### src/rtl/text_mem_loader_pkg.sv
// Shared definitions for the boot-time text memory loader: frame field
// widths, default geometry, FSM state encodings and a sizing helper.
package text_mem_loader_pkg;

  // Default text memory geometry and frame marker.
  localparam int unsigned DEF_TEXT_BASE  = 32'h800;
  localparam int unsigned DEF_ADDR_WIDTH = 12;
  localparam logic [7:0]  FRAME_SYNC     = 8'hA5;

  // Frame field widths.
  localparam int CNT_W  = 16;
  localparam int CSUM_W = 8;

  // Loader FSM state encodings.
  localparam int STATE_W = 4;
  localparam logic [STATE_W-1:0] ST_IDLE = 4'd0;
  localparam logic [STATE_W-1:0] ST_SYNC = 4'd1;
  localparam logic [STATE_W-1:0] ST_LEN0 = 4'd2;
  localparam logic [STATE_W-1:0] ST_LEN1 = 4'd3;
  localparam logic [STATE_W-1:0] ST_DATA = 4'd4;
  localparam logic [STATE_W-1:0] ST_WR   = 4'd5;
  localparam logic [STATE_W-1:0] ST_CSUM = 4'd6;
  localparam logic [STATE_W-1:0] ST_DONE = 4'd7;
  localparam logic [STATE_W-1:0] ST_ERR  = 4'd8;

  // Number of words between the first instruction word and the top of
  // the text memory; a frame with a larger count cannot fit.
  function automatic int unsigned free_words(input int unsigned addr_width,
                                             input int unsigned text_base);
    return (32'd1 << addr_width) - (text_base >> 2);
  endfunction

endpackage

### src/rtl/text_mem_loader_word_assembler.sv
// Assembles little-endian 32-bit words from a byte stream and keeps a
// running XOR checksum over every byte it is given.
module text_mem_loader_word_assembler
  import text_mem_loader_pkg::*;
(
  input  logic              clk_i,
  input  logic              rst_n_i,
  input  logic              clear_i,
  input  logic              byte_valid_i,
  input  logic [7:0]        byte_i,
  output logic [31:0]       word_o,
  output logic [CSUM_W-1:0] csum_o,
  output logic              word_ready_o
);

  logic [1:0]        idx_q, idx_d;
  logic [31:0]       word_q, word_d;
  logic [CSUM_W-1:0] csum_q, csum_d;

  // Next byte index, word contents and checksum.
  always_comb begin
    // NOTE: every signal driven here gets a default first so no path leaves it unassigned (no latch).
    idx_d  = idx_q;
    word_d = word_q;
    csum_d = csum_q;
    if (clear_i) begin
      idx_d  = '0;
      word_d = '0;
      csum_d = '0;
    end else if (byte_valid_i) begin
      word_d[8*idx_q +: 8] = byte_i;
      csum_d               = csum_q ^ byte_i;
      idx_d                = idx_q + 2'd1;
    end
  end

  // Assembler registers with synchronous active-low reset.
  always_ff @(posedge clk_i) begin
    // NOTE: state registers use non-blocking assignments so all flops update together at the edge.
    if (!rst_n_i) begin
      idx_q  <= '0;
      word_q <= '0;
      csum_q <= '0;
    end else begin
      idx_q  <= idx_d;
      word_q <= word_d;
      csum_q <= csum_d;
    end
  end

  // The fourth byte completes the word; it is in word_o from the next cycle.
  assign word_ready_o = byte_valid_i && !clear_i && (idx_q == 2'd3);
  assign word_o       = word_q;
  assign csum_o       = csum_q;

endmodule

### src/rtl/text_mem_loader.sv
// Boot-time text memory writer: receives a framed byte stream, writes the
// assembled words from TEXT_BASE upward and holds the core in reset until
// a complete frame with a good checksum has been stored.
module text_mem_loader
  import text_mem_loader_pkg::*;
#(
  parameter int unsigned TEXT_BASE  = DEF_TEXT_BASE,
  parameter int unsigned ADDR_WIDTH = DEF_ADDR_WIDTH,
  parameter logic [7:0]  SYNC_BYTE  = FRAME_SYNC
) (
  input  logic                  clk_i,
  input  logic                  rst_n_i,
  input  logic                  start_i,
  input  logic [7:0]            rx_data_i,
  input  logic                  rx_valid_i,
  output logic                  rx_ready_o,
  output logic                  w_en_o,
  output logic [ADDR_WIDTH-1:0] w_addr_o,
  output logic [31:0]           w_data_o,
  output logic                  core_hold_o,
  output logic                  busy_o,
  output logic                  done_o,
  output logic                  error_o
);

  localparam int CNT_EXT_W = CNT_W + 1;
  localparam logic [ADDR_WIDTH-1:0] FIRST_WORD = ADDR_WIDTH'(TEXT_BASE >> 2);
  localparam logic [CNT_EXT_W-1:0]  MAX_WORDS  =
    CNT_EXT_W'(free_words(ADDR_WIDTH, TEXT_BASE));

  logic [STATE_W-1:0]    state_q, state_d;
  logic [7:0]            cnt_lo_q, cnt_lo_d;
  logic [CNT_W-1:0]      remaining_q, remaining_d;
  logic [ADDR_WIDTH-1:0] w_addr_q, w_addr_d;

  logic              rx_fire;
  logic              start_fire;
  logic [CNT_W-1:0]  frame_count;
  logic [31:0]       asm_word;
  logic [CSUM_W-1:0] asm_csum;
  logic              asm_word_ready;

  assign rx_fire     = rx_valid_i && rx_ready_o;
  assign start_fire  = start_i && (state_q == ST_IDLE || state_q == ST_DONE ||
                                   state_q == ST_ERR);
  assign frame_count = {rx_data_i, cnt_lo_q};

  text_mem_loader_word_assembler u_word_assembler (
    .clk_i        (clk_i),
    .rst_n_i      (rst_n_i),
    .clear_i      (start_fire),
    .byte_valid_i (rx_fire && state_q == ST_DATA),
    .byte_i       (rx_data_i),
    .word_o       (asm_word),
    .csum_o       (asm_csum),
    .word_ready_o (asm_word_ready)
  );

  // Frame FSM with word count and write address bookkeeping.
  always_comb begin
    state_d     = state_q;
    cnt_lo_d    = cnt_lo_q;
    remaining_d = remaining_q;
    w_addr_d    = w_addr_q;
    case (state_q)
      ST_IDLE, ST_DONE, ST_ERR: begin
        if (start_i) state_d = ST_SYNC;
      end
      ST_SYNC: begin
        // Anything other than the marker is consumed and dropped.
        if (rx_fire && rx_data_i == SYNC_BYTE) state_d = ST_LEN0;
      end
      ST_LEN0: begin
        if (rx_fire) begin
          cnt_lo_d = rx_data_i;
          state_d  = ST_LEN1;
        end
      end
      ST_LEN1: begin
        if (rx_fire) begin
          if ({1'b0, frame_count} > MAX_WORDS) begin
            state_d = ST_ERR;
          end else if (frame_count == '0) begin
            state_d = ST_CSUM;
          end else begin
            remaining_d = frame_count;
            w_addr_d    = FIRST_WORD;
            state_d     = ST_DATA;
          end
        end
      end
      ST_DATA: begin
        if (asm_word_ready) state_d = ST_WR;
      end
      ST_WR: begin
        remaining_d = remaining_q - CNT_W'(1);
        if (remaining_q == CNT_W'(1)) begin
          // Last word: the address is left on it, so a frame that fills
          // the memory to the top never rolls the address over.
          state_d = ST_CSUM;
        end else begin
          w_addr_d = w_addr_q + ADDR_WIDTH'(1);
          state_d  = ST_DATA;
        end
      end
      ST_CSUM: begin
        if (rx_fire) state_d = (rx_data_i == asm_csum) ? ST_DONE : ST_ERR;
      end
      default: state_d = ST_IDLE;
    endcase
  end

  // Loader registers with synchronous active-low reset.
  always_ff @(posedge clk_i) begin
    if (!rst_n_i) begin
      state_q     <= ST_IDLE;
      cnt_lo_q    <= '0;
      remaining_q <= '0;
      w_addr_q    <= '0;
    end else begin
      state_q     <= state_d;
      cnt_lo_q    <= cnt_lo_d;
      remaining_q <= remaining_d;
      w_addr_q    <= w_addr_d;
    end
  end

  // Outputs decode the registered state; DONE and ERROR are sticky because
  // their states are left only on START or reset.
  assign rx_ready_o  = (state_q == ST_SYNC) || (state_q == ST_LEN0) ||
                       (state_q == ST_LEN1) || (state_q == ST_DATA) ||
                       (state_q == ST_CSUM);
  assign busy_o      = rx_ready_o || (state_q == ST_WR);
  assign w_en_o      = (state_q == ST_WR);
  assign w_addr_o    = w_addr_q;
  assign w_data_o    = asm_word;
  // The core stays held through a failed load so it never runs a bad image.
  assign core_hold_o = !(state_q == ST_IDLE || state_q == ST_DONE);
  assign done_o      = (state_q == ST_DONE);
  assign error_o     = (state_q == ST_ERR);

endmodule

### config.mk
export PLATFORM = ihp-sg13g2
export DESIGN_NAME = text_mem_loader
export DESIGN_NICKNAME = d
export VERILOG_FILES = /design/src/rtl/text_mem_loader_pkg.sv /design/src/rtl/text_mem_loader_word_assembler.sv /design/src/rtl/text_mem_loader.sv
export SDC_FILE = /design/constraint.sdc
export NUM_CORES = 1
export LEC_CHECK = 0
export BUFFER_PORTS_ARGS = -buffer_cell sg13g2_buf_4
export CORE_ASPECT_RATIO = 0.8
export CORE_MARGIN = 22
export CORE_UTILIZATION = 63
export DETAILED_ROUTE_END_ITERATION = 10
export GPL_TIMING_DRIVEN = 0
export HOLD_SLACK_MARGIN = 0.12
export PLACE_DENSITY = 0.88
export SLEW_MARGIN = 20
export SYNTH_ARGS = -nofsm -noshare
export SYNTH_HDL_FRONTEND = slang
export SYNTH_HIERARCHICAL = 1
export SYNTH_SLANG_ARGS = --single-unit
### constraint.sdc
create_clock -name clk_i -period 2.8 [get_ports clk_i]
set_input_delay 0.84 -clock clk_i [delete_from_list [all_inputs] [get_ports clk_i]]
set_output_delay 0.84 -clock clk_i [all_outputs]
set_load 0.005 [all_outputs]
Yosys cells after proc, flatten, opt, wreduce, memory -nomap -nowiden
Index checks and enable logic that the tools add are counted.
{"block": "classes", "n_shift": 2, "n_lt_le_gt_ge": 1, "eq_ne": 21, "multipliers": 0, "add_sub_neg": 4, "n_reduce_logical": 24, "muxes": 21, "div": 0, "bitwise": 2}
{"op": "2-to-1 mux 12 bit", "count": 4}
{"op": "2-to-1 mux 16 bit", "count": 3}
{"op": "negation 5 -> 34 bit", "count": 1}
{"op": "variable shift 8 x 34 -> 32 bit (first input constant)", "count": 1}
{"op": "indexed part select 8 x 34 -> 32 bit", "count": 1}
{"op": "bitwise mux 32 bit", "count": 1}
{"op": "2-to-1 mux 4 bit", "count": 8}
{"op": "case mux 16 bit (2 select lines)", "count": 1}
{"op": "case mux 4 bit (7 select lines)", "count": 1}
{"op": "case mux 12 bit (2 select lines)", "count": 1}
{"op": "inequality test 2 bit (second input constant)", "count": 9}
{"op": "equality test 16 x 1 -> 1 bit (second input constant)", "count": 1}
{"op": "equality test 4 x 3 -> 1 bit (second input constant)", "count": 4}
{"op": "> comparator 16 x 12 -> 1 bit (second input constant)", "count": 1}
{"op": "logical NOT 16 bit", "count": 1}
{"op": "subtractor 16 x 1 -> 16 bit (second input constant)", "count": 1}
{"op": "adder 12 x 1 -> 12 bit (second input constant)", "count": 1}
{"op": "equality test 4 x 2 -> 1 bit (second input constant)", "count": 2}
{"op": "equality test 8 bit", "count": 1}
{"op": "equality test 8 bit (second input constant)", "count": 1}
{"op": "XOR 8 bit", "count": 1}
{"op": "logical OR 1 bit", "count": 7}
{"op": "logical AND 1 bit", "count": 6}
{"op": "AND reduction 6 bit", "count": 1}
{"op": "14 further kinds", "count": 16}
{"block": "word_totals", "register_bits": 82, "output_inout_bits": 50, "romBits": 0, "latch_bits": 0, "ram_bits": 0, "elab_cells": 82, "mem_count": 0}

Logic depth before layout (Yosys ltp)
Gate-level depths: netlist of the first run.
{"block": "logic_depth", "ltp_word": 11, "ltp_mapped": 13, "ltp_nobuf": 11}

Modules after synthesis
Netlist of the first run, hierarchy kept.
{"module": "text_mem_loader", "cells_per_inst": 348, "instances": 1, "area_per_inst_um2": 5161.7}
{"module": "text_mem_loader_word_assembler", "cells_per_inst": 173, "instances": 1, "area_per_inst_um2": 3367.5}

Worst setup path before layout of the first run
No wires, ideal clock.
{"block": "synth_path", "kind": "input port to flip-flop", "from": "in rx_valid_i", "to": "reg state_q[2]", "arrival_time_ns": 1.976, "required_time_ns": 2.676, "path_stages": 11, "path_buffers": 2, "slack_ns": 0.700, "cell_sequence": "and3_1 -> nand3_1 -> buf_1 -> buf_2 -> nor2_1 -> nor2b_1 -> a22oi_1 -> o21ai_1 -> a21oi_1 -> nor2b_1 -> a21oi_1"}
{"block": "synth_via", "elab_chain_len": 6, "word_cells_on_any_way": 11, "cone_classes": "eq/ne: 5; reduce/logical: 6"}
{"element": "start: declaration", "line_no": "text_mem_loader.sv:15", "rtl": "input logic rx_valid_i,"}
{"element": "logical AND 1 bit", "line_no": "text_mem_loader.sv:43", "rtl": "assign rx_fire = rx_valid_i && rx_ready_o;"}
{"element": "logical AND 1 bit", "line_no": "text_mem_loader.sv:52", "rtl": ".byte_valid_i (rx_fire && state_q == ST_DATA),"}
{"element": "logical AND 1 bit (2 in series)", "line_no": "text_mem_loader_word_assembler.sv:52", "rtl": "assign word_ready_o = byte_valid_i && !clear_i && (idx_q == 2'd3);"}
{"element": "named net asm_word_ready", "line_no": "text_mem_loader.sv:41", "rtl": "logic asm_word_ready;"}
{"element": "inequality test 2 bit (no line)"}
{"element": "AND reduction 6 bit (no line)"}
{"element": "end signal: assignment", "line_no": "text_mem_loader.sv:121", "rtl": "state_q <= state_d;"}
{"element": "end: declaration", "line_no": "text_mem_loader.sv:31", "rtl": "logic [STATE_W-1:0] state_q, state_d;"}
The timed path passes the listed nets, and every way through them passes these cells.
A chain may end at the register's enable or synchronous reset.

Worst setup path in the final report of the first run
{"block": "layout_path", "from": "reg state_q[2]", "to": "out busy_o"}
{"block": "layout_via", "elab_chain_len": 6, "word_cells_on_any_way": 11, "cone_classes": "eq/ne: 6; reduce/logical: 5"}
{"element": "equality test 4 x 1 -> 1 bit / equality test 4 x 2 -> 1 bit (equally long branches)", "line_no": "text_mem_loader.sv:130", "rtl": "assign rx_ready_o = (state_q == ST_SYNC) || (state_q == ST_LEN0) ||"}
{"element": "logical OR 1 bit (2 in series)", "line_no": "text_mem_loader.sv:130"}
{"element": "logical OR 1 bit (2 in series)", "line_no": "text_mem_loader.sv:131", "rtl": "(state_q == ST_LEN1) || (state_q == ST_DATA) ||"}
{"element": "logical OR 1 bit *", "line_no": "text_mem_loader.sv:133", "rtl": "assign busy_o = rx_ready_o || (state_q == ST_WR);"}
{"element": "end: declaration", "line_no": "text_mem_loader.sv:21", "rtl": "output logic busy_o,"}
Mark *: on every way between the ends. The rest lies on a longest branch, timed or not.

==> key figures, run 1 <==
Synth
  • Area leader, netlist: dfrbpq_1
  • Mapped Cells: 521
  • Synth top area share: around 47%
  • Dominant synthesized flop cell: dfrbpq_1
  • Netlist cell types: 43
  • Yosys reg bits: 82
  • Synth warn: 4
  • Synthesized area per cell: roughly 16 um2
  • Post-synthesis sequential area ratio: a little under half
  • Mapped cell area: approximately 8500 um2
  • Top post-synthesis cells by area: dfrbpq_1, o21ai_1, a21oi_1
  • Top cells by count, synth: dfrbpq_1, o21ai_1, a21oi_1
  • Cell with the most instances after synthesis: dfrbpq_1

Global route
  • Total track usage: 9.96%
  • Global-route wire length before repair: between 20 and 30 mm
  • Largest net degree at the start of global routing: 17
  • GRT Residual Overflow: 0
  • Vias in the first global route: approximately 4400
  • Initial antenna violation count: 0

STA
  • Clk_skew: 0.00563 ns
  • Max-slew headroom: roughly 85%
  • Max frequency: 0.374 GHz
  • Slew @ Worst Pin: 0.370 ns
  • Min Tclk post-route: roughly 2.7 ns
  • Endpoints failing hold: 0
  • Pins over their slew limit: 0
  • Pins over their fanout limit: 1
  • Setup-failing EPs final: 0
  • Fin Setup TNS: 0 ns
  • RSZ-0062 raised after global routing: false
  • Final worst path period share: a little over nine tenths

Drt
  • Routed wire length per instance: around 26 um
  • Vias per cell: about 6
  • Drt first pass iters: 4
  • Aggregate routed wire length: 18.7 mm
  • Routed Antenna Nets: 0
  • Routed vias: 4504
  • Drt drc: 0
  • DRT iter0 DRCs: between 300 and 400

Setup path
  • Critical Path End Type: primary output
  • Worst EP required: 1.96 ns
  • Crit path DAT: around 1.8 ns
  • CP max FO: 8
  • Critical Path Source Type: flop
  • Crit Path Class: flop to primary output

Finish
  • P&R area growth vs syn: 25.9%
  • Fin cells: roughly 730
  • Nets@finish: around 730
  • Filler cells: 518
  • Ant diodes: 0
  • Layout cell share with drive strength beyond 1: approximately 18%

Floorplanning
  • Core ar.: 13200 um2
  • Die Height: roughly 150 um
  • Total I/O pin count: just over 60
  • # rows: 27
  • Die W: about 170 um
  • Die area: 25800 um2
  • N_taps: 0
  • Initial core utilization: around 64%

Pwr
  • VDD IR max: around 7.3 mV
  • Leak Pwr: about 240 nW
  • PD cells: just under 300 nW/um2

Placement
  • I/O Buffers: 61
  • RD Place Congestion: approximately 0.53
  • Hpwl dp: roughly 15 mm
  • Placed cell count: around 700

Clocking
  • Hold Buf Count CTS: 0
  • Clock Latency Late Sink: around 0.34 ns
  • Clock Path Buffers: 2
  • Number of H-tree levels: 4
  • CTS Root Cell: buf_4
  • Clock sink count: slightly above 80
  • Worst-path clk slew: 0.04 ns
  • CTS tree: built
  • CTS Buf Count: 17

Status
  • Violated checks: fanout limit
  • Status: finished, violations left

Hold path
  • Worst hold path class: flop to flop

Flow run
  • Max-cap violations: 0
cell usage in the layout (no fill, tap or decap), types with 3 or more instances in the layout:
master and instances:
dfrbpq_1 82, tiehi 82, buf_4 67, o21ai_1 61
a21oi_1 45, buf_1 44, nand2_1 44, nand3_1 40
and2_1 35, inv_1 30, nor2_1 27, buf_8 23
mux2_1 17, xor2_1 16, nor3_1 11, buf_2 11
nor4_1 10, and3_1 9, a22oi_1 7, nor3_2 6
nand4_1 6, and4_1 6, or2_1 5, nor2b_1 4
nand3b_1 4, nand2b_1 4, nor2b_2 3, nand2_2 3
a21oi_2 3, a221oi_1 3, xnor2_1 3
stage by stage:
step	utilization (%)	cell area (um2)	hold slack (ns)	total power, W	setup WS, ns
3_3_place_gp	75.6	10000	0.280	0.00232	0.401
4_1_cts	81.0	10700	0.295	0.00314	0.0351
6_report	81.2	10700	0.296	0.00316	0.127
3_5_place_dp	77.4	10200	0.285	0.00237	0.197
5_1_grt	81.2	10700	0.313	0.00327	0.0187
2_1_floorplan	-	9110	0.275	0.00215	0.700
per-layer routing:
layer | vias up | track usage (%) | wire length, um
Metal1 | 2216 | - | -
Metal2 | 2075 | 25.0 | 9310
Metal3 | 209 | 15.9 | 8490
Metal4 | 4 | 0.233 | 914
Metal5 | - | 0 | 16
critical path, stage by stage, from the launching register on:
cell	delay, ns
dfrbpq_1	0.19
buf_8	0.08
buf_2	0.12
and2_2	0.17
nand2_2	0.05
buf_4	0.08
buf_2	0.14
inv_2	0.06
buf_2	0.14
buf_1	0.13
buf_4	0.15
or2_1	0.09
buf_4	0.09
report_power, final:
part / internal [W] / switching (W)
clock network: 0.000446 / 0.000329
logic: 0.000307 / 0.000384
registers: 0.00166 / 0.0000323
cells by family (layout without fill, tap and decap cells):
group	Yosys count	count (layout)	synth area share (%)
flip-flops	82	82	47.1
AO/OA/AOI/OAI	122	122	13.7
AND/OR/NAND/NOR	227	227	25.3
multiplexers	17	17	3.62
buffers and inverters	52	180	6.93
other	2	82	0.170
XOR/XNOR	19	19	3.23
layout make-up:
cell class / instances / area [um2] / share of cell area, %
Sequential cell: 82 / 4020 / 37.4
Multi-Input combinational cell: 385 / 3910 / 36.4
Timing Repair Buffer: 97 / 1160 / 10.8
Tie cell: 82 / 595 / 5.54
Buffer: 33 / 472 / 4.39
Clock buffer: 17 / 392 / 3.65
Inverter: 19 / 120 / 1.12
Clock inverter: 14 / 76.2 / 0.710
path summary, 6_finish.rpt:
kind,start,endpoint,slack (ns),cells after the start
worst max-delay path,state_q[2],busy_o,0.13,12
worst min-delay path,u_word_assembler/word_o[23],u_word_assembler/word_o[23],0.30,2
worst max register to register,state_q[3],state_q[2],0.50,16
worst min register to register,u_word_assembler/word_o[23],u_word_assembler/word_o[23],0.30,2
registers in the layout, summed over array words and instances, names as in the netlist:
| name | flops |
|---|---|
| cnt_lo_q | 8 |
| remaining_q | 16 |
| state_q | 4 |
| u_word_assembler/csum_o | 8 |
| u_word_assembler/idx_q | 2 |
| u_word_assembler/word_o | 32 |
| w_addr_o | 12 |
repair_timing:
item / in CTS / in global routing
pin swaps: 0 / 1
setup buffers: 0 / 2
resized for setup: 3 / 3
setup endpoints to repair: 2 / 2
No activity file was read; power rests on OpenSTA's default activity.
==> inputs of run 2 (changes only) <==
--- a/config.mk
+++ b/config.mk
@@ -6,13 +6,14 @@
 export NUM_CORES = 1
 export LEC_CHECK = 0
 export BUFFER_PORTS_ARGS = -buffer_cell sg13g2_buf_4
-export CORE_ASPECT_RATIO = 0.8
+export CORE_ASPECT_RATIO = 0.7
 export CORE_MARGIN = 22
 export CORE_UTILIZATION = 63
 export DETAILED_ROUTE_END_ITERATION = 10
 export GPL_TIMING_DRIVEN = 0
 export HOLD_SLACK_MARGIN = 0.12
 export PLACE_DENSITY = 0.88
+export SETUP_SLACK_MARGIN = 0.1
 export SLEW_MARGIN = 20
 export SYNTH_ARGS = -nofsm -noshare
 export SYNTH_HDL_FRONTEND = slang
==> run 2 against run 1 <==
Compared with the run above: the run still ends with fanout limit unresolved; setup slack improved by 0.077 ns; clock power rose by 65%; combinational power rose by 2%; sequential power barely moved; power rose by 16%; die area rose by 0.39%; critical path depth did not move; global-route usage rose by 0.85 points; via count rose by 3.2%; core utilization rose by 3.6 points.
==> key figures, run 2 (same netlist as run 1, synthesis figures left out) <==
Drt
  • DR WL Metal4: 1.20 mm (+31%)
  • Routed wire length per instance: 28.2 um (+9.8%)
  • Drt drc: 0 (unchanged)
  • Wl on Metal2: 9.83 mm (+5.5%)
  • DRT iter0 DRCs: 355 (+12%)
  • Metal3 wire length: 9.47 mm (+12%)
  • Vias per cell: 6.37 (+3.1%)
  • Routed vias: 4649 (+3.2%)
  • Routed Antenna Nets: 0 (unchanged)
  • Drt first pass iters: 4 (unchanged)
  • Aggregate routed wire length: 20.6 mm (+9.9%)

Pwr
  • Sequential Power Share: 46.1% (-7.5 points)
  • NetSw: 0.000838 W (+12%)
  • Leak Pwr: 218 nW (-7.8%)
  • PD cells: 332 nW/um2 (+13%)
  • VDD IR max: 6.15 mV (-15%)
  • Net Sw Frac: 22.7% (-0.84 points)
  • Combinational Power Share: 19.1% (-2.7 points)
  • Total power: 0.00368 W (+16%)
  • Int Power: 0.00285 W (+18%)
  • Clock power frac: 34.8% (+10 points)

Setup path
  • FF-to-FF Start: state_q[1]
  • Crit Path Class: flop to primary output
  • Worst EP required: 1.96 ns (about the same)
  • Most used cell, CP: buf_4
  • CP startpoint: state_q[2]
  • Critical Path Source Type: flop
  • Worst r2r dst: state_q[2]
  • Critical Path End Type: primary output
  • CP max FO: 8 (unchanged)
  • CP peak stage delay: 0.19 ns (about the same)
  • CP endpoint: busy_o
  • R2R depth: 16 (unchanged)
  • Crit path DAT: 1.76 ns (-0.07 ns)
  • Critical Path, Cell by Cell: buf_8 > buf_2 > and2_2 > nand2_2 > buf_4 > buf_2 > inv_2 > buf_4 > buf_1 > buf_4 > or2_1 > buf_4
  • Worst R2R Setup Slack: 0.36 ns (-0.14 ns)
  • Slowest CP cell: dfrbpq_1

Placement
  • Placed cell count: 696 (unchanged)
  • RD Place Congestion: 0.528 (about the same)
  • I/O Buffers: 61 (unchanged)
  • Placed instance area: 10200 um2 (unchanged)
  • Hpwl dp: 15.5 mm (+5.9%)

Status
  • Status: finished, violations left
  • Violated checks: fanout limit

STA
  • Clk_skew: 0.0193 ns (+0.0137 ns)
  • Pins over their slew limit: 0 (unchanged)
  • Endpoints failing hold: 0 (unchanged)
  • Max frequency: 0.385 GHz (+3.0%)
  • Setup-failing EPs final: 0 (unchanged)
  • Max-slew headroom: 85.0% (-0.26 points)
  • Min Tclk post-route: 2.60 ns (-0.0770 ns)
  • Pins over their fanout limit: 1 (unchanged)
  • Slew @ Worst Pin: 0.376 ns (+0.00660 ns)
  • Worst hold slack: 0.294 ns (-0.00204 ns)
  • RSZ-0062 raised after global routing: false
  • Fin Setup TNS: 0 ns (unchanged)
  • Final worst path period share: 92.7% (-2.7 points)

Finish
  • Fin cells: 730 (+0.14%)
  • FF+latch area: 4020 um2 (unchanged)
  • Ant diodes: 0 (unchanged)
  • P&R area growth vs syn: 30.2%
  • Nets@finish: 730 (+0.14%)
  • Number of flip-flops in the largest register: 32 (unchanged)
  • Multi-input logic area: 3910 um2 (unchanged)
  • Final instance area: 11100 um2 (+3.4%)
  • Layout cell share with drive strength beyond 1: 17.8% (-0.024 points)
  • Filler cells: 476 (-8.1%)
  • Most frequent cells in the layout: dfrbpq_1, tiehi, buf_4

Clocking
  • CTS Buf Count: 17 (unchanged)
  • Number of H-tree levels: 4 (unchanged)
  • Worst-path clk slew: 0.03 ns (about the same)
  • Clock Latency Late Sink: 0.31 ns (-0.03 ns)
  • Clock Path Buffers: 2 (unchanged)
  • CTS Root Cell: buf_8
  • Hold Buf Count CTS: 0 (unchanged)
  • CTS tree: built
  • Clock sink count: 82 (unchanged)

Flow run
  • Max-cap violations: 0 (unchanged)

Floorplanning
  • Initial core utilization: 65.1% (+0.58 points)
  • Total I/O pin count: 62 (unchanged)
  • N_taps: 0 (unchanged)
  • Core ar.: 13100 um2 (-0.89%)
  • Die W: 183 um (+5.2%)
  • # rows: 25 (-7.4%)
  • Die Height: 141 um (-4.5%)
  • Die area: 25900 um2 (+0.39%)

Global route
  • Vias in the first global route: 4608 (+4.6%)
  • Total track usage: 10.8% (+0.85 points)
  • Global-route wire length before repair: 31.6 mm (+7.5%)
  • Initial antenna violation count: 0 (unchanged)
  • GRT Residual Overflow: 0 (unchanged)
  • Largest net degree at the start of global routing: 17 (unchanged)

Hold path
  • Worst hold path class: flop to flop
## run 2: changes by cell type in the layout (fill, tap and decap cells not counted), sizes merged
cell	change
buf	+1
## run 2: critical path: cells and delay by family (launching register included)
family / cells / cell delay, ns
buffers and inverters: 9 / 0.97
AND/OR/NAND/NOR: 3 / 0.31
flip-flops: 1 / 0.19
## run 2: cell type report
class | count | share of cell area [%]
sequential | 82 | 36.2
multi-input combinational | 385 | 35.2
timing repair buffer | 98 | 10.6
clock inverter | 14 | 0.686
tie | 82 | 5.36
inverter | 19 | 1.08
buffer | 33 | 4.25
clock buffer | 17 | 6.75
## run 2: repair_timing
| action | 4_1_cts | 5_1_grt |
|---|---|---|
| pin swaps | 0 | 1 |
| setup buffers | 0 | 3 |
| gates resized for setup | 5 | 2 |
| setup endpoints to repair | 2 | 2 |
## run 2: how the worst min path moves through the flow
stage                           startpoint                     endpoint  slack [ns]  depth (start not counted)
6_report       u_word_assembler/word_o[16]  u_word_assembler/word_o[16]        0.29                          2
5_1_grt        u_word_assembler/word_o[16]  u_word_assembler/word_o[16]        0.31                          2
4_1_cts        u_word_assembler/word_o[31]  u_word_assembler/word_o[31]        0.30                          2
3_5_place_dp   u_word_assembler/word_o[15]  u_word_assembler/word_o[15]        0.29                          2
3_3_place_gp   u_word_assembler/word_o[25]  u_word_assembler/word_o[25]        0.28                          2
2_1_floorplan  u_word_assembler/word_o[10]  u_word_assembler/word_o[10]        0.27                          2
## run 2: per-stage QoR
step	worst slack [ns]	util (%)
after floorplan	0.700	-
after global placement	0.377	76.2
after detailed placement	0.129	78.1
after CTS	0.121	84.5
after global routing	0.110	84.7
final	0.204	84.7
## run 2: power by group through the flow
stage	registers [W]	clock network (W)	logic, W
after global placement	0.00171	0	0.000613
after CTS	0.00170	0.00128	0.000677
final	0.00170	0.00128	0.000704
after detailed placement	0.00171	0	0.000665
after global routing	0.00170	0.00133	0.000755
after floorplan	0.00171	0	0.000447
## run 2: metal layers
layer | track usage (%) | share of wire (%)
Metal5 | 0 | 0.46
Metal4 | 0.624 | 5.8
Metal3 | 17.7 | 46
Metal2 | 26.1 | 48
==> inputs of run 3 (changes only) <==
--- a/config.mk
+++ b/config.mk
@@ -6,7 +6,7 @@
 export NUM_CORES = 1
 export LEC_CHECK = 0
 export BUFFER_PORTS_ARGS = -buffer_cell sg13g2_buf_4
-export CORE_ASPECT_RATIO = 0.7
+export CORE_ASPECT_RATIO = 0.6
 export CORE_MARGIN = 22
 export CORE_UTILIZATION = 63
 export DETAILED_ROUTE_END_ITERATION = 10
==> run 3 against run 2 <==
Compared with the run above: the run still ends with fanout limit unresolved; clock skew down 0.012 ns; power up 0.75%; critical endpoint unchanged; non-clock buffer count down 1; final cell count fell by 0.14%.
==> key figures, run 3 (same netlist as run 1, synthesis figures left out) <==
Status
  • Status: finished, violations left
  • Violated checks: fanout limit

Pwr
  • Total power: 0.00371 W (+0.75%)
  • VDD IR max: 4.94 mV (-20%)
  • Net Sw Frac: 23.3% (+0.54 points)
  • Sequential Power Share: 45.8% (-0.3 points)
  • Clock power frac: 34.5% (-0.3 points)
  • PD cells: 334 nW/um2 (+0.66%)
  • NetSw: 0.000864 W (+3.1%)
  • Int Power: 0.00285 W (about the same)
  • Leak Pwr: 213 nW (-2.1%)
  • Combinational Power Share: 19.7% (+0.6 points)

STA
  • Clk_skew: 0.00750 ns (-0.0118 ns)
  • Final worst setup slack: 0.200 ns (-0.00396 ns)
  • RSZ-0062 raised after global routing: false
  • Fin Setup TNS: 0 ns (unchanged)
  • Slew @ Worst Pin: 0.402 ns (+0.0255 ns)
  • Setup-failing EPs final: 0 (unchanged)
  • Max frequency: 0.385 GHz (-0.15%)
  • Pins over their slew limit: 0 (unchanged)
  • Max-slew headroom: 84.0% (-1.0 points)
  • Pins over their fanout limit: 1 (unchanged)
  • Min Tclk post-route: 2.60 ns (+0.00396 ns)
  • Endpoints failing hold: 0 (unchanged)
  • Final worst path period share: 92.9% (+0.14 points)

Drt
  • Routed vias: 4654 (+0.11%)
  • Aggregate routed wire length: 21.5 mm (+4.6%)
  • Drt drc: 0 (unchanged)
  • Vias per cell: 6.38 (+0.24%)
  • DR WL Metal4: 1.33 mm (+11%)
  • Metal3 wire length: 10.1 mm (+6.4%)
  • Routed Antenna Nets: 0 (unchanged)
  • Drt first pass iters: 5 (+1)
  • Routed wire length per instance: 29.6 um (+4.8%)
  • DRT iter0 DRCs: 392 (+10%)
  • Wl on Metal2: 9.96 mm (+1.4%)

Clocking
  • Clock Latency Late Sink: 0.30 ns (about the same)
  • Clock Path Buffers: 2 (unchanged)
  • CTS tree: built
  • CTS Root Cell: buf_8
  • Number of H-tree levels: 4 (unchanged)
  • Clock sink count: 82 (unchanged)
  • Worst-path clk slew: 0.03 ns (about the same)
  • CTS Buf Count: 17 (unchanged)

Setup path
  • Critical Path Source Type: flop
  • FF-to-FF Start: state_q[3]
  • Critical Path End Type: primary output
  • Crit path DAT: 1.76 ns (about the same)
  • Worst r2r dst: state_q[0]
  • Crit Path Class: flop to primary output
  • Worst EP required: 1.96 ns (about the same)
  • CP max FO: 8 (unchanged)
  • Worst R2R Setup Slack: 0.23 ns (-0.13 ns)
  • R2R depth: 16 (unchanged)

Floorplanning
  • # rows: 23 (-8.0%)
  • Initial core utilization: 65.5% (+0.44 points)
  • Die Height: 134 um (-5.1%)
  • Die W: 194 um (+6.1%)
  • Core ar.: 13000 um2 (-0.68%)
  • Total I/O pin count: 62 (unchanged)
  • Die area: 26100 um2 (+0.67%)
  • N_taps: 0 (unchanged)

Finish
  • Number of flip-flops in the largest register: 32 (unchanged)
  • Ant diodes: 0 (unchanged)
  • P&R area growth vs syn: 30.4% (about the same)
  • Most frequent cells in the layout: dfrbpq_1, tiehi, buf_4
  • Nets@finish: 729 (-0.14%)
  • Post-layout util: 85.4% (+0.65 points)
  • Layout cell share with drive strength beyond 1: 18.1% (+0.30 points)

Placement
  • Hpwl dp: 15.8 mm (+1.6%)
  • Setup Slack @ Placement: 0.0646 ns (-0.0648 ns)
  • RD Place Congestion: 0.485 (-8.1%)
  • I/O Buffers: 61 (unchanged)

Flow run
  • Max-cap violations: 0 (unchanged)

Global route
  • Largest net degree at the start of global routing: 17 (unchanged)
  • GRT Residual Overflow: 0 (unchanged)
  • Total track usage: 11.3% (+0.44 points)
  • Vias in the first global route: 4711 (+2.2%)
  • Initial antenna violation count: 0 (unchanged)
  • Global-route wire length before repair: 32.9 mm (+4.3%)

Hold path
  • Hold Path End: u_word_assembler/word_o[15]
  • Hold depth: 2 (unchanged)
  • Min-delay src: u_word_assembler/word_o[15]
  • Worst hold path class: flop to flop
run 3: cell types whose count changed in the layout (fill, tap and decap cells not counted):
| cell | change |
|---|---|
| a21oi_1 | -1 |
| a21oi_2 | +1 |
| buf_1 | -2 |
| buf_2 | +1 |
| buf_4 | -1 |
| buf_8 | +1 |
run 3: timing repair:
action | 4_1_cts | 5_1_grt
pin swaps | 2 | 0
hold buffers | 0 | 0
setup endpoints to repair | 2 | 5
setup buffers | 2 | 0
cloned | 0 | 0
resized for setup | 5 | 5
run 3: critical path: stages, from the launching register on:
cell and delay, ns:
dfrbpq_1 0.20, buf_8 0.09, buf_2 0.13, and2_2 0.15
nand2_2 0.05, buf_4 0.08, buf_2 0.14, inv_2 0.07
buf_4 0.14, buf_1 0.14, buf_8 0.12, or2_1 0.08
buf_4 0.08
run 3: power groups by stage:
stage	logic, W	clock network (W)	registers, W
after floorplan	0.000447	0	0.00171
after global placement	0.000614	0	0.00171
after detailed placement	0.000671	0	0.00171
after CTS	0.000690	0.00128	0.00170
after global routing	0.000776	0.00132	0.00170
final	0.000731	0.00128	0.00170
run 3: stage by stage:
stage / std cells / hold slack (ns) / area [um2]
CTS: 729 / 0.294 / 11100
global placement: 662 / 0.282 / 10000
detailed placement: 696 / 0.285 / 10200
finish: 729 / 0.297 / 11100
floorplan: 601 / 0.275 / 9110
global route: 729 / 0.307 / 11100
run 3: worst max-delay path by stage:
stage          startpoint         end  slack, ns  cells past startpoint
2_1_floorplan  rx_valid_i  state_q[2]       0.70                     11
3_3_place_gp   rx_valid_i  state_q[0]       0.34                     12
5_1_grt        state_q[2]      busy_o       0.12                     12
4_1_cts        state_q[1]      busy_o       0.13                     12
6_report       state_q[2]      busy_o       0.20                     12
3_5_place_dp   rx_valid_i  state_q[0]       0.06                     13
run 3: final cells by class:
class,count,area (um2)
timing repair buffer,97,1180
buffer,33,474
fill,453,1900
multi-input combinational,385,3910
inverter,19,120
sequential,82,4020
tie,82,595
clock buffer,17,749
clock inverter,14,76.2
run 3: per-layer routing:
| layer | vias to the layer above | global-route usage [%] | share of wire (%) |
|---|---|---|---|
| Metal5 | - | 0.0819 | 0.83 |
| Metal4 | 15 | 0.210 | 6.2 |
| Metal3 | 292 | 19.5 | 47 |
| Metal2 | 2132 | 25.9 | 46 |
| Metal1 | 2215 | - | - |
